### config.mk
export PLATFORM = ihp-sg13g2
export DESIGN_NAME = fwd_hazard_unit_flat
export DESIGN_NICKNAME = d
export VERILOG_FILES = /design/src/rtl/fwd_hazard_unit_if.sv /design/src/rtl/fwd_hazard_unit.sv /design/src/flat_wrapper.sv
export SDC_FILE = /design/constraint.sdc
export NUM_CORES = 1
export LEC_CHECK = 0
export ABC_CLOCK_PERIOD_IN_PS = 920
export BUFFER_PORTS_ARGS = -buffer_cell sg13g2_buf_1
export CORE_AREA = 24 24 87 90
export CTS_CLUSTER_DIAMETER = 200
export DETAILED_ROUTE_END_ITERATION = 12
export DIE_AREA = 0 0 111 114
export PLACE_DENSITY = 0.71
export SLEW_MARGIN = 20
export SYNTH_ARGS = -nofsm -noshare
export SYNTH_HDL_FRONTEND = slang
export SYNTH_SLANG_ARGS = --single-unit
### constraint.sdc
create_clock -name clk -period 0.92 [get_ports clk]
set_input_delay 0 -clock clk [delete_from_list [all_inputs] [get_ports clk]]
set_output_delay 0 -clock clk [all_outputs]
set_load 0.05 [all_outputs]
### src/rtl/fwd_hazard_unit_if.sv
// Execute-stage view of the forwarding/hazard unit: operand/destination info in, bypass controls and stall out.
// Pure wiring bundle; no state, no latency of its own.
interface fwd_hazard_unit_if #(
  parameter int REG_BITS = 3
);
  logic                ex_valid;
  logic [REG_BITS-1:0] ex_srcA;
  logic                ex_useA;
  logic [REG_BITS-1:0] ex_srcB;
  logic                ex_useB;
  logic                ex_regWrite;
  logic [REG_BITS-1:0] ex_dst;
  logic [1:0]          ex_wbSel;
  logic                forward_XX_A;
  logic                forward_XX_B;
  logic                forward_XM_A;
  logic                forward_XM_B;
  logic [1:0]          forward_XX_sel;
  logic [1:0]          forward_XM_sel;
  logic                stall;

  modport master (
    output ex_valid, ex_srcA, ex_useA, ex_srcB, ex_useB, ex_regWrite, ex_dst, ex_wbSel,
    input  forward_XX_A, forward_XX_B, forward_XM_A, forward_XM_B,
    input  forward_XX_sel, forward_XM_sel, stall
  );

  modport slave (
    input  ex_valid, ex_srcA, ex_useA, ex_srcB, ex_useB, ex_regWrite, ex_dst, ex_wbSel,
    output forward_XX_A, forward_XX_B, forward_XM_A, forward_XM_B,
    output forward_XX_sel, forward_XM_sel, stall
  );
endinterface

### src/rtl/fwd_hazard_unit.sv
// Bypass select and load-use stall for execute, from the X/M and M/W destination records.
// Outputs are zero-latency combinational; stall holds IF/ID/EX for one cycle and injects a bubble.
// Optional perf counters (stall_count, fwd_count, perf_clr) exist only when FWD_PERF_EN is defined.
module fwd_hazard_unit #(
  parameter int REG_BITS = 3,
  parameter int CNT_W    = 16
) (
  input  logic              clk,
  input  logic              rst,
  fwd_hazard_unit_if.slave  ex,
  input  logic              perf_clr,
  output logic [CNT_W-1:0]  stall_count,
  output logic [CNT_W-1:0]  fwd_count
);

  localparam logic [1:0] SEL_MEM = 2'b10;

  typedef struct packed {
    logic                wr;
    logic [REG_BITS-1:0] dst;
    logic [1:0]          sel;
  } rec_t;

  rec_t xm, mw, xm_next;

  logic xm_a, xm_b, mw_a, mw_b;
  logic stall_int;
  logic fxx_a, fxx_b, fxm_a, fxm_b;

  assign xm_a = ex.ex_valid & ex.ex_useA & xm.wr & (xm.dst == ex.ex_srcA);
  assign xm_b = ex.ex_valid & ex.ex_useB & xm.wr & (xm.dst == ex.ex_srcB);
  assign mw_a = ex.ex_valid & ex.ex_useA & mw.wr & (mw.dst == ex.ex_srcA);
  assign mw_b = ex.ex_valid & ex.ex_useB & mw.wr & (mw.dst == ex.ex_srcB);

  assign stall_int = (xm_a | xm_b) & (xm.sel == SEL_MEM);

  // An operand may hit M/W while its twin stalls on X/M, so the stall mask is needed on every flag.
  assign fxx_a = xm_a & (xm.sel != SEL_MEM) & ~stall_int;
  assign fxx_b = xm_b & (xm.sel != SEL_MEM) & ~stall_int;
  assign fxm_a = mw_a & ~xm_a & ~stall_int;
  assign fxm_b = mw_b & ~xm_b & ~stall_int;

  assign ex.forward_XX_A   = fxx_a;
  assign ex.forward_XX_B   = fxx_b;
  assign ex.forward_XM_A   = fxm_a;
  assign ex.forward_XM_B   = fxm_b;
  assign ex.forward_XX_sel = (fxx_a | fxx_b) ? xm.sel : 2'b00;
  assign ex.forward_XM_sel = (fxm_a | fxm_b) ? mw.sel : 2'b00;
  assign ex.stall          = stall_int;

  always_comb begin
    xm_next = '0;
    if (!stall_int) begin
      xm_next.wr  = ex.ex_valid & ex.ex_regWrite;
      xm_next.dst = ex.ex_dst;
      xm_next.sel = ex.ex_wbSel;
    end
  end

  always_ff @(posedge clk) begin
    if (!rst) begin
      xm <= '0;
      mw <= '0;
    end else begin
      mw <= xm;
      xm <= xm_next;
    end
  end

`ifdef FWD_PERF_EN
  logic fwd_any;
  assign fwd_any = fxx_a | fxx_b | fxm_a | fxm_b;

  // Counters saturate at all-ones; clear beats increment.
  always_ff @(posedge clk) begin
    if (!rst) begin
      stall_count <= '0;
      fwd_count   <= '0;
    end else if (perf_clr) begin
      stall_count <= '0;
      fwd_count   <= '0;
    end else begin
      if (stall_int && !(&stall_count)) stall_count <= stall_count + 1'b1;
      if (fwd_any && !(&fwd_count))     fwd_count   <= fwd_count + 1'b1;
    end
  end
`else
  logic unused_perf_clr;
  assign unused_perf_clr = perf_clr;
  assign stall_count     = '0;
  assign fwd_count       = '0;
`endif

endmodule

### src/flat_wrapper.sv
// flat-port wrapper written by rule: the top's interface ports become plain ports
module fwd_hazard_unit_flat 
#(
  parameter int REG_BITS = 3,
  parameter int CNT_W    = 16
)
  (clk, rst, perf_clr, stall_count, fwd_count, ex_ex_valid, ex_ex_srcA, ex_ex_useA, ex_ex_srcB, ex_ex_useB, ex_ex_regWrite, ex_ex_dst, ex_ex_wbSel, ex_forward_XX_A, ex_forward_XX_B, ex_forward_XM_A, ex_forward_XM_B, ex_forward_XX_sel, ex_forward_XM_sel, ex_stall);
  fwd_hazard_unit_if #(.REG_BITS(REG_BITS)) ex_i ();
  input  logic clk;
  input  logic rst;
  input  logic perf_clr;
  output logic [CNT_W-1:0] stall_count;
  output logic [CNT_W-1:0] fwd_count;
  input wire logic [$bits(ex_i.ex_valid)-1:0] ex_ex_valid;
  input wire logic [$bits(ex_i.ex_srcA)-1:0] ex_ex_srcA;
  input wire logic [$bits(ex_i.ex_useA)-1:0] ex_ex_useA;
  input wire logic [$bits(ex_i.ex_srcB)-1:0] ex_ex_srcB;
  input wire logic [$bits(ex_i.ex_useB)-1:0] ex_ex_useB;
  input wire logic [$bits(ex_i.ex_regWrite)-1:0] ex_ex_regWrite;
  input wire logic [$bits(ex_i.ex_dst)-1:0] ex_ex_dst;
  input wire logic [$bits(ex_i.ex_wbSel)-1:0] ex_ex_wbSel;
  output wire logic [$bits(ex_i.forward_XX_A)-1:0] ex_forward_XX_A;
  output wire logic [$bits(ex_i.forward_XX_B)-1:0] ex_forward_XX_B;
  output wire logic [$bits(ex_i.forward_XM_A)-1:0] ex_forward_XM_A;
  output wire logic [$bits(ex_i.forward_XM_B)-1:0] ex_forward_XM_B;
  output wire logic [$bits(ex_i.forward_XX_sel)-1:0] ex_forward_XX_sel;
  output wire logic [$bits(ex_i.forward_XM_sel)-1:0] ex_forward_XM_sel;
  output wire logic [$bits(ex_i.stall)-1:0] ex_stall;
  assign ex_i.ex_valid = ex_ex_valid;
  assign ex_i.ex_srcA = ex_ex_srcA;
  assign ex_i.ex_useA = ex_ex_useA;
  assign ex_i.ex_srcB = ex_ex_srcB;
  assign ex_i.ex_useB = ex_ex_useB;
  assign ex_i.ex_regWrite = ex_ex_regWrite;
  assign ex_i.ex_dst = ex_ex_dst;
  assign ex_i.ex_wbSel = ex_ex_wbSel;
  assign ex_forward_XX_A = ex_i.forward_XX_A;
  assign ex_forward_XX_B = ex_i.forward_XX_B;
  assign ex_forward_XM_A = ex_i.forward_XM_A;
  assign ex_forward_XM_B = ex_i.forward_XM_B;
  assign ex_forward_XX_sel = ex_i.forward_XX_sel;
  assign ex_forward_XM_sel = ex_i.forward_XM_sel;
  assign ex_stall = ex_i.stall;
  fwd_hazard_unit #(.REG_BITS(REG_BITS), .CNT_W(CNT_W)) u_core (.clk(clk), .rst(rst), .ex(ex_i), .perf_clr(perf_clr), .stall_count(stall_count), .fwd_count(fwd_count));
endmodule
---- Word level (Yosys, flattened, before mapping) ----
Cells that the tools add are included.
word-level totals
  register bits after elaboration ......... 12
  input bits .............................. 18
  output and inout port bits .............. 41
cells by class
  equal/unequal tests ..................... 6
  multiplexer cells ....................... 2
  bitwise logic cells ..................... 27
  reduce and logical (&&, ||, !) cells .... 1
operator list
  kind                                          number
  1-bit AND                                     20
  3-bit equality test                           4
  2-bit two-way mux                             2
  1-bit inverter                                4
  1-bit bitwise OR                              3
  2-bit equality test, second input constant    1
  2-bit inequality test, second input constant  1
  2-bit OR reduction                            1

---- Depth between registers and ports, before layout ----
Gate-level depths: netlist of the first run.
  depth in word-level cells ............... 9
  mapped depth ............................ 5

---- Worst setup path before layout of the first run ----
Ideal clock, no wire load.
  kind .................................... reg-to-output
  from .................................... reg u_core.mw[2] (netlist bit)
  to ...................................... out ex_forward_XM_sel[0]
  arrival time ............................ 1.093 ns
  required time ........................... 0.920 ns
  path slack .............................. -0.173 ns
  cell stages (with the launch flop) ...... 5
  path buffers ............................ 0
  path through ............................ dfrbpq_1 -> xor2_1 -> nor4_1 -> a22oi_1 -> nor3_1
between the ends
  cells in the longest elaborated chain, start to end .. 6
RTL lines
  what                                        RTL line                                      text
  start, declared                             fwd_hazard_unit.sv:24                         rec_t xm, mw, xm_next;
  start signal, assigned                      fwd_hazard_unit.sv:65                         mw <= xm;
  3-bit equality test (on tied branches)      fwd_hazard_unit.sv:32, fwd_hazard_unit.sv:33
  1-bit AND (on tied branches)                fwd_hazard_unit.sv:32, fwd_hazard_unit.sv:33
  1-bit AND (on tied branches) (2 in series)  fwd_hazard_unit.sv:40, fwd_hazard_unit.sv:41
  1-bit bitwise OR *                          fwd_hazard_unit.sv:48                         assign ex.forward_XM_sel = (fxm_a | fxm_b) ? mw.sel : 2'b00;
  2-bit two-way mux *                         fwd_hazard_unit.sv:48
  end, declared                               flat_wrapper.sv:27                            output wire logic [$bits(ex_i.forward_XM_sel)-1:0] ex_forward_XM_sel;
Every way passes the cells marked *; elsewhere a longest branch is shown, timed or not.

---- Worst setup path after layout of the first run ----
  from .................................... reg u_core.xm[2] (netlist bit)
  to ...................................... out ex_forward_XM_sel[0]
between the ends
  cells in the longest elaborated chain, start to end .. 8
RTL lines
  what                                    RTL line                                      text
  start, declared                         fwd_hazard_unit.sv:24
  start signal, assigned                  fwd_hazard_unit.sv:66                         xm <= xm_next;
  3-bit equality test (on tied branches)  fwd_hazard_unit.sv:30, fwd_hazard_unit.sv:31
  1-bit AND (on tied branches)            fwd_hazard_unit.sv:30, fwd_hazard_unit.sv:31
  1-bit bitwise OR                        fwd_hazard_unit.sv:35                         assign stall_int = (xm_a | xm_b) & (xm.sel == SEL_MEM);
  1-bit AND                               fwd_hazard_unit.sv:35
  1-bit inverter                          fwd_hazard_unit.sv:40, fwd_hazard_unit.sv:41
  1-bit AND (on tied branches)            fwd_hazard_unit.sv:40, fwd_hazard_unit.sv:41
  1-bit bitwise OR *                      fwd_hazard_unit.sv:48
  2-bit two-way mux *                     fwd_hazard_unit.sv:48
Marks and branches as above.

==> results.yml, run 1 <==
floorplan:
  core_um2: 3800
  rows: 16
  ios: 59
  initial_core_util_pct: 37.9
  die_h_um: 114
  die_x_um: 111
  die_area_um2: 12700
  tap_cells: 0
clock_tree:
  clk_latency_ns: 0.17
  numCtsBuffers: 3
  clock_sinks: 12
  clock-root-buffer: "buf_2"
  htree_levels: 1
  path_clk_slew_ns: 0.07
  cts_max_path_buffers: 2
  cts_tree: "done"
hold_path:
  min_path_type: "in2reg"
setup_path:
  crit_path_start: "u_core.xm[2]$_SDFF_PP0_"
  rr_endpoint: "u_core.xm[0]$_SDFF_PP0_"
  cp.required_ns: 0.92
  end_kind: "output pin"
  arrival_ns: 1.15
  crit_end: "ex_forward_XM_sel[0]"
  reg2reg_slack_ns: -0.05
  crit_path_start_kind: "flip-flop"
  r2r_start: "u_core.xm[2]$_SDFF_PP0_"
  path_class: "reg2out"
  rr_worst_depth: 5
  cp_max_fo: 3
finish:
  fin_cells: 162
  drive_gt1_share_pct: 18.5
  synthToLayoutAreaGrowth_pct: 48.1
  fill_cells: 203
  insertedDiodeCount: 0
  nNetsFinal: 182
placed_design:
  dpl.hpwl_um: 3060
  dp.cells: 145
  gp_congestion: 0.521
  numPortBuffers: 25
logic_synthesis:
  syn_avg_cell_area_um2: 13.7
  synth.yosys.seq_area_share_pct: 40.8
  syn_inst: 105
  yosysWarnings: 1
  synth.distinct_cells: 19
  syn_area_um2: 1440
  synth_compound_gate_area_share_pct: 1.76
  synth_mux_area_share_pct: 0
  synth_area_leaders: "dfrbpq_1 41%, buf_1 17%, xnor2_1 6.0%"
  synth_seq_cells: 12
  synth_comb_area_leader: "simple AND/OR/NAND/NOR gates"
  synth_xor_area_share_pct: 12.1
  synth_top_area_cell: "dfrbpq_1"
  synth-simple-area-share_pct: 26.1
  synth_top_area_share_pct: 40.8
global_routing:
  antenna_found_initial: 0
  grt_pass1_vias: 729
  grt-ovfl-total: 0
  grt_max_degree: 8
  globalRouteTotalUtil_pct: 3.96
  grt_first_pass_wirelength_um: 5210
run_status:
  failed_checks: "setup timing"
  outcome: "complete, but fails checks"
sta:
  final-hold-violation-count: 0
  drv_fanout: 0
  fin_hold_ws_ns: 0.0284
  finalMaxSlewViolations: 0
  finClkSkew_ns: 0.00442
  tightest_slew_ns: 0.184
  rsz0062_at_grt: "yes"
  fin_crit_ns: 1.15
  layout_setup_ws_ns: -0.229
  relSlewSlack_pct: 92.7
  setup_violations: 15
  period_share_pct: 125
  timing.fmax_mhz: 870
drt:
  post-route-drc-count: 0
  vias: 676
  routed_wl_um: 3560
  antenna_left: 0
  drtIter0Drc: 32
  routed_via_density: 4.17
  dr.pass1.iters: 4
  drt-wirelength-per-cell_um: 22.0
power:
  power.share.clock_pct: 14.4
  pwr-share-seq_pct: 64.2
  internal-power_uw: 850
  swShare_pct: 26.0
  power_frac_comb_pct: 21.5
  ir_drop_mv: 3.38
  p_sw_uw: 298
  p_per_area_nw_per_um2: 538
  p_leak_nw: 121
run:
  drv_cap: 0
power groups by stage:
stage | combinational, mW | clock (mW) | sequential [mW]
2_1_floorplan | 0.201 | 0 | 0.744
6_report | 0.247 | 0.165 | 0.737
5_1_grt | 0.267 | 0.192 | 0.737
3_3_place_gp | 0.207 | 0 | 0.745
4_1_cts | 0.230 | 0.171 | 0.736
3_5_place_dp | 0.209 | 0 | 0.746
critical path, cell delays in order, from the launching register on:
cell      delay [ns]
dfrbpq_2        0.21
xnor2_1         0.12
buf_1           0.10
nand4_1         0.15
a22oi_1         0.20
nor3_2          0.09
buf_8           0.10
layout by cell type (no fill, tap or decap), drive strengths merged:
master	instances
a21oi	1
a22oi	1
and2	7
and3	3
buf	43
dfrbpq	12
dlygate4sd3	6
nand2	10
nand2b	1
nand3	3
nand4	4
nor2	10
nor2b	1
nor3	2
nor4	2
tiehi	12
tielo	32
xnor2	6
xor2	6
cells by family (layout without fill, tap and decap cells):
family,Yosys count,in the layout
simple gates,43,43
buf+inv,34,49
xor+xnor,12,12
flops,12,12
other cells,2,44
compound gates,2,2
per-layer routing:
metal   vias to the layer above  wire, µm  GRT usage [%]
Metal4                        0        28          0.116
Metal2                      287      2210           11.9
Metal3                        4      1320           4.83
Metal1                      385         -              -
Metal5                        -         0              0
metrics by stage:
stage                     power (mW)  util, %  setup TNS (ns)  setup WS (ns)  area [µm²]
after floorplan                0.945        -          -0.347         -0.173        1750
after global routing            1.20     56.1           -3.39         -0.313        2130
after CTS                       1.14     55.0           -1.59         -0.188        2090
final                           1.15     56.1           -1.87         -0.229        2130
after detailed placement       0.955     49.0          -0.148        -0.0233        1870
after global placement         0.952     49.0         -0.0244        -0.0126        1870
area by class of cell:
cell class / count / area (µm²) / area share, %
clock buffers: 3 / 27.2 / 1.28
tie cells: 44 / 319 / 15.0
flip-flops and latches: 12 / 595 / 27.9
multi-input cells: 57 / 630 / 29.5
repair buffers: 46 / 562 / 26.4
how the worst min path moves through the flow:
stage                       from                 endpoint  slack (ns)  cells after the start
finish               ex_ex_valid  u_core.xm[5]$_SDFF_PP0_        0.03                      3
global route         ex_ex_valid  u_core.xm[5]$_SDFF_PP0_        0.04                      3
detailed placement  ex_ex_dst[2]  u_core.xm[4]$_SDFF_PP0_        0.15                      3
global placement    ex_ex_dst[1]  u_core.xm[3]$_SDFF_PP0_        0.15                      3
CTS                  ex_ex_valid  u_core.xm[5]$_SDFF_PP0_        0.03                      3
floorplan                    rst  u_core.xm[4]$_SDFF_PP0_        0.08                      2
cells in the mapped netlist:
master and count:
a21oi_2 1, a22oi_1 1, and2_1 7, and3_1 3, buf_1 33, buf_8 1
dfrbpq_1 12, nand2_1 10, nand2b_1 1, nand3_1 3, nand4_1 4, nor2_1 10
nor2b_1 1, nor3_1 2, nor4_1 2, tiehi 1, tielo 1, xnor2_1 6
xor2_1 6
registers in the layout, summed over array words and instances, names as in the netlist:
signal / cells
u_core.mw: 6
u_core.xm: 6
repair_timing:
| item | 4_1_cts | 5_1_grt |
|---|---|---|
| setup buffers | 3 | 5 |
| pin swaps | 12 | 10 |
| hold buffers | 6 | 0 |
| setup endpoints to repair | 15 | 15 |
| hold endpoints to repair | 6 | 0 |
| resized for setup | 14 | 3 |
Power figures use the tool's default switching activity.
==> inputs of run 2 (changes only) <==
--- a/config.mk
+++ b/config.mk
@@ -11,6 +11,7 @@
 export CTS_CLUSTER_DIAMETER = 200
 export DETAILED_ROUTE_END_ITERATION = 12
 export DIE_AREA = 0 0 111 114
+export GPL_ROUTABILITY_DRIVEN = 0
 export PLACE_DENSITY = 0.71
 export SLEW_MARGIN = 20
 export SYNTH_ARGS = -nofsm -noshare
==> constraint.sdc (replaced) <==
create_clock -name clk -period 0.92 [get_ports clk]
set_input_delay 0.23 -clock clk [delete_from_list [all_inputs] [get_ports clk]]
set_output_delay 0.23 -clock clk [all_outputs]
set_load 0.05 [all_outputs]
==> run 2 against run 1 <==
Net effect:
- the run still ends with setup timing unresolved
- cell count is 4.9% higher
- register-to-register slack worse by 0.06 ns
- flip-flop and latch count stayed put
- routed wire length is 9.9% higher
- sequential power hardly changed
- global-route usage is 0.29 points higher
- power is 0.62% higher
- non-clock buffer count is 8 higher
- largest cell class unchanged
==> results.yml, run 2 (synthesis gave the netlist of run 1 again) <==
floorplan:
  ios: 59
  tap_cells: 0
  rows: 16
  die_x_um: 111
  core_um2: 3800
  die_h_um: 114
  initial_core_util_pct: 37.9
  die_area_um2: 12700
power:
  power_frac_comb_pct: 21.6
  internal-power_uw: 845
  pwr-share-seq_pct: 63.6
  ir_drop_mv: 7.17
  p_sw_uw: 310
  power.share.clock_pct: 14.8
  p_per_area_nw_per_um2: 518
  p_leak_nw: 113
  swShare_pct: 26.9
sta:
  relSlewSlack_pct: 93.2
  fin_crit_ns: 1.37
  setup_violations: 15
  tightest_slew_ns: 0.171
  setup_tns_ns: -4.36
  rsz0062_at_grt: "yes"
  finalMaxSlewViolations: 0
  timing.fmax_mhz: 731
  final-hold-violation-count: 0
  drv_fanout: 0
  finClkSkew_ns: 0.00504
  layout_setup_ws_ns: -0.448
  period_share_pct: 149
run:
  drv_cap: 0
setup_path:
  cp_max_fo: 6
  crit_path_start_kind: "flip-flop"
  cp.required_ns: 0.69
  end_kind: "output pin"
  arrival_ns: 1.14
  path_class: "reg2out"
run_status:
  outcome: "complete, but fails checks"
  failed_checks: "setup timing"
finish:
  top_regs: "u_core.mw x6, u_core.xm x6"
  nNetsFinal: 190
  register_area_um2: 593
  synthToLayoutAreaGrowth_pct: 54.9
  mostFrequentLayoutCells: "38 x buf_1, 32 x tielo, 12 x tiehi, 10 x nor2_2, 10 x buf_8"
  insertedDiodeCount: 0
  fill_cells: 224
  multiInputGateArea_um2: 653
  drive_gt1_share_pct: 23.5
  fin_util_pct: 58.7
  final_common_cell: "buf_1"
drt:
  drt-wirelength-per-cell_um: 23.0
  post-route-drc-count: 0
  antenna_left: 0
  dr.pass1.iters: 4
  dr_wl_metal3_um: 1560
  vias: 712
  routed_via_density: 4.19
  wl_metal2_um: 2330
  route.metal4.wl_um: 23
  drtIter0Drc: 25
  routed_wl_um: 3910
clock_tree:
  htree_levels: 1
  clock_sinks: 12
  cts_max_path_buffers: 2
  path_clk_slew_ns: 0.07
  hold_buffers: 0
  cts_tree: "done"
  clock-root-buffer: "buf_2"
  numCtsBuffers: 3
  clk_latency_ns: 0.17
global_routing:
  grt_pass1_vias: 734
  grt_first_pass_wirelength_um: 5420
  globalRouteTotalUtil_pct: 4.25
  grt_max_degree: 8
  antenna_found_initial: 0
  grt-ovfl-total: 0
hold_path:
  min_path_type: "in2reg"
placed_design:
  numPortBuffers: 25
==> run 2: cell types whose count changed in the layout (fill, tap and decap cells not counted), sizes merged <==
cell | previous run | this run
buf | 43 | 57
dlygate4sd3 | 6 | 0
==> run 2: final cells by class <==
class,instances,area share [%]
clock buffer,3,1.22
tie,44,14.3
timing repair buffer,54,28.6
multi-input combinational,57,29.3
sequential,12,26.6
==> run 2: worst paths after layout <==
path                                 from                      end  slack, ns  depth (start not counted)
setup / recovery  u_core.xm[3]$_SDFF_PP0_     ex_forward_XM_sel[0]      -0.45                          7
hold / removal               ex_ex_dst[2]  u_core.xm[4]$_SDFF_PP0_       0.20                          3
setup reg to reg  u_core.xm[3]$_SDFF_PP0_  u_core.xm[0]$_SDFF_PP0_      -0.11                          7
hold reg to reg   u_core.xm[2]$_SDFF_PP0_  u_core.mw[2]$_SDFF_PN0_       0.32                          1
==> run 2: power by group through the flow <==
stage / logic, mW / clock network, mW / registers (mW)
5_1_grt: 0.269 / 0.190 / 0.736
3_3_place_gp: 0.226 / 0 / 0.745
2_1_floorplan: 0.205 / 0 / 0.744
3_5_place_dp: 0.230 / 0 / 0.746
4_1_cts: 0.232 / 0.169 / 0.736
6_report: 0.249 / 0.171 / 0.736
==> run 2: worst max-delay path, cell delays in order (launching register included) <==
cell      delay [ns]
dfrbpq_2        0.23
xnor2_1         0.11
nand4_1         0.18
buf_1           0.12
a21oi_2         0.08
buf_8           0.10
nor3_2          0.05
buf_8           0.10
==> run 2: stage by stage <==
step	hold slack [ns]	cell area, µm²	setup WS, ns	total power, mW	std cells
final	0.201	2230	-0.448	1.16	170
after global routing	0.194	2230	-0.507	1.20	170
after CTS	0.194	2160	-0.422	1.14	167
after detailed placement	0.307	2030	-0.378	0.976	162
after global placement	0.299	2030	-0.334	0.971	162
after floorplan	0.272	1790	-0.215	0.949	147
==> run 2: per-layer routing <==
layer | track usage (%) | up-vias | part of all wire, %
Metal5 | 0 | - | 0
Metal3 | 6.08 | 4 | 40
Metal2 | 11.7 | 307 | 59
Metal4 | 0 | 0 | 0.59
Metal1 | - | 401 | -
==> run 2: timing repair <==
item / in CTS / in global routing
resized for setup: 12 / 14
setup buffers: 3 / 5
pin swaps: 8 / 12
endpoints found under the setup margin: 15 / 15
==> inputs of run 3 (changes only) <==
--- a/config.mk
+++ b/config.mk
@@ -7,10 +7,10 @@
 export LEC_CHECK = 0
 export ABC_CLOCK_PERIOD_IN_PS = 920
 export BUFFER_PORTS_ARGS = -buffer_cell sg13g2_buf_1
-export CORE_AREA = 24 24 87 90
+export CORE_AREA = 18 18 81 84
 export CTS_CLUSTER_DIAMETER = 200
 export DETAILED_ROUTE_END_ITERATION = 12
-export DIE_AREA = 0 0 111 114
+export DIE_AREA = 0 0 99 102
 export GPL_ROUTABILITY_DRIVEN = 0
 export PLACE_DENSITY = 0.71
 export SLEW_MARGIN = 20
==> run 3 against run 2 <==
Net effect:
- the run still ends with setup timing unresolved
- flip-flop and latch count did not move
- utilization fell by 3.4 points
- die area fell by 20%
- cell count rose by 2.4%
- first-iteration DRC count rose by 76%
- via count rose by 6.3%
- sequential power barely moved
- non-clock buffer count rose by 4
- routed wire length fell by 10%
- critical endpoint is now ex_forward_XM_sel[1]
- highest routed layer unchanged
==> results.yml, run 3 (synthesis gave the netlist of run 1 again) <==
run:
  drv_cap: 0
power:
  power_mw: 1.15
  power_frac_comb_pct: 22.0
  p_per_area_nw_per_um2: 521
  p_leak_nw: 123
  power.share.clock_pct: 14.3
  swShare_pct: 26.2
  p_sw_uw: 303
  ir_drop_mv: 5.32
  pwr-share-seq_pct: 63.7
  internal-power_uw: 851
placed_design:
  dp.cells: 162
  dpl.hpwl_um: 3010
  numPortBuffers: 25
hold_path:
  min_path_type: "in2reg"
sta:
  layout_setup_ws_ns: -0.447
  timing.fmax_mhz: 731
  period_share_pct: 149
  finClkSkew_ns: 0.00983
  fin_crit_ns: 1.37
  final-hold-violation-count: 0
  tightest_slew_ns: 0.184
  rsz0062_at_grt: "yes"
  drv_fanout: 0
  relSlewSlack_pct: 92.7
  setup_violations: 15
  fin_hold_ws_ns: 0.209
  finalMaxSlewViolations: 0
global_routing:
  grt_max_degree: 8
  grt_pass1_vias: 736
  grt_first_pass_wirelength_um: 5280
  antenna_found_initial: 0
  globalRouteTotalUtil_pct: 4.96
  grt-ovfl-total: 0
clock_tree:
  htree_levels: 1
  clock-root-buffer: "buf_2"
  cts_tree: "done"
  clk_latency_ns: 0.17
  cts_max_path_buffers: 2
  clock_sinks: 12
  numCtsBuffers: 3
  path_clk_slew_ns: 0.07
drt:
  post-route-drc-count: 0
  wl_metal2_um: 2180
  vias: 757
  drt-wirelength-per-cell_um: 20.2
  drtIter0Drc: 44
  routed_via_density: 4.35
  routed_wl_um: 3510
  dr_wl_metal3_um: 1160
  dr.pass1.iters: 4
  antenna_left: 0
  route.metal4.wl_um: 166
floorplan:
  initial_core_util_pct: 35.9
  rows: 17
  die_x_um: 99
  die_area_um2: 10100
  core_um2: 4010
  ios: 59
  die_h_um: 102
  tap_cells: 0
finish:
  final_common_cell: "buf_1"
  insertedDiodeCount: 0
  mostFrequentLayoutCells: "42 x buf_1, 32 x tielo, 12 x buf_8, 12 x tiehi, 10 x nor2_2"
  nNetsFinal: 194
  fin_cells: 174
  drive_gt1_share_pct: 23.0
  synthToLayoutAreaGrowth_pct: 53.9
  top_regs: "u_core.mw x6, u_core.xm x6"
  fin_util_pct: 55.3
setup_path:
  arrival_ns: 1.14
  cp_max_fo: 3
  crit_path_start_kind: "flip-flop"
  end_kind: "output pin"
  cp.required_ns: 0.69
  path_class: "reg2out"
run_status:
  failed_checks: "setup timing"
  outcome: "complete, but fails checks"
==> run 3: worst max-delay path, stage by stage (launching register included) <==
cell,delay (ns)
dfrbpq_2,0.22
xnor2_1,0.13
buf_1,0.11
nand4_1,0.13
a22oi_1,0.19
nor3_2,0.09
buf_8,0.10
==> run 3: per-layer routing <==
metal   GRT usage, %  vias up  part of all wire [%]
Metal2          15.2      315                    62
Metal5             0        -                     0
Metal3          5.65       31                    33
Metal1             -      411                     -
Metal4             0        0                   4.7
==> run 3: final timing paths <==
kind | from | to | slack [ns] | cells after the start
hold / removal | ex_ex_dst[2] | u_core.xm[4]$_SDFF_PP0_ | 0.21 | 3
setup / recovery | u_core.xm[4]$_SDFF_PP0_ | ex_forward_XM_sel[1] | -0.45 | 6
hold reg to reg | u_core.xm[3]$_SDFF_PP0_ | u_core.mw[3]$_SDFF_PN0_ | 0.30 | 1
setup reg to reg | u_core.xm[4]$_SDFF_PP0_ | u_core.xm[5]$_SDFF_PP0_ | -0.14 | 6
==> run 3: cell type report <==
type / instances / area [µm²]
clock buffer: 3 / 27.2
fill: 245 / 1790
multi-input combinational: 57 / 653
sequential: 12 / 593
tie: 44 / 319
timing repair buffer: 58 / 624
==> run 3: power groups by stage <==
| stage | Clock [mW] | Sequential, mW | Combinational, mW |
|---|---|---|---|
| 2_1_floorplan | 0 | 0.744 | 0.205 |
| 3_3_place_gp | 0 | 0.744 | 0.229 |
| 3_5_place_dp | 0 | 0.745 | 0.235 |
| 4_1_cts | 0.174 | 0.734 | 0.241 |
| 5_1_grt | 0.199 | 0.733 | 0.273 |
| 6_report | 0.165 | 0.735 | 0.254 |
==> run 3: stage by stage <==
| stage | instance area (µm²) | worst slack [ns] | TNS [ns] |
|---|---|---|---|
| floorplan | 1790 | -0.215 | -1.50 |
| global placement | 2030 | -0.326 | -4.07 |
| detailed placement | 2030 | -0.382 | -4.88 |
| CTS | 2170 | -0.410 | -3.95 |
| global route | 2220 | -0.560 | -6.15 |
| finish | 2220 | -0.447 | -4.56 |
==> run 3: timing repair <==
action / 4_1_cts / 5_1_grt
resized for setup: 16 / 1
pin swaps: 16 / 12
setup buffers: 5 / 5
setup endpoints to repair: 15 / 15
hold buffers: 0 / 0
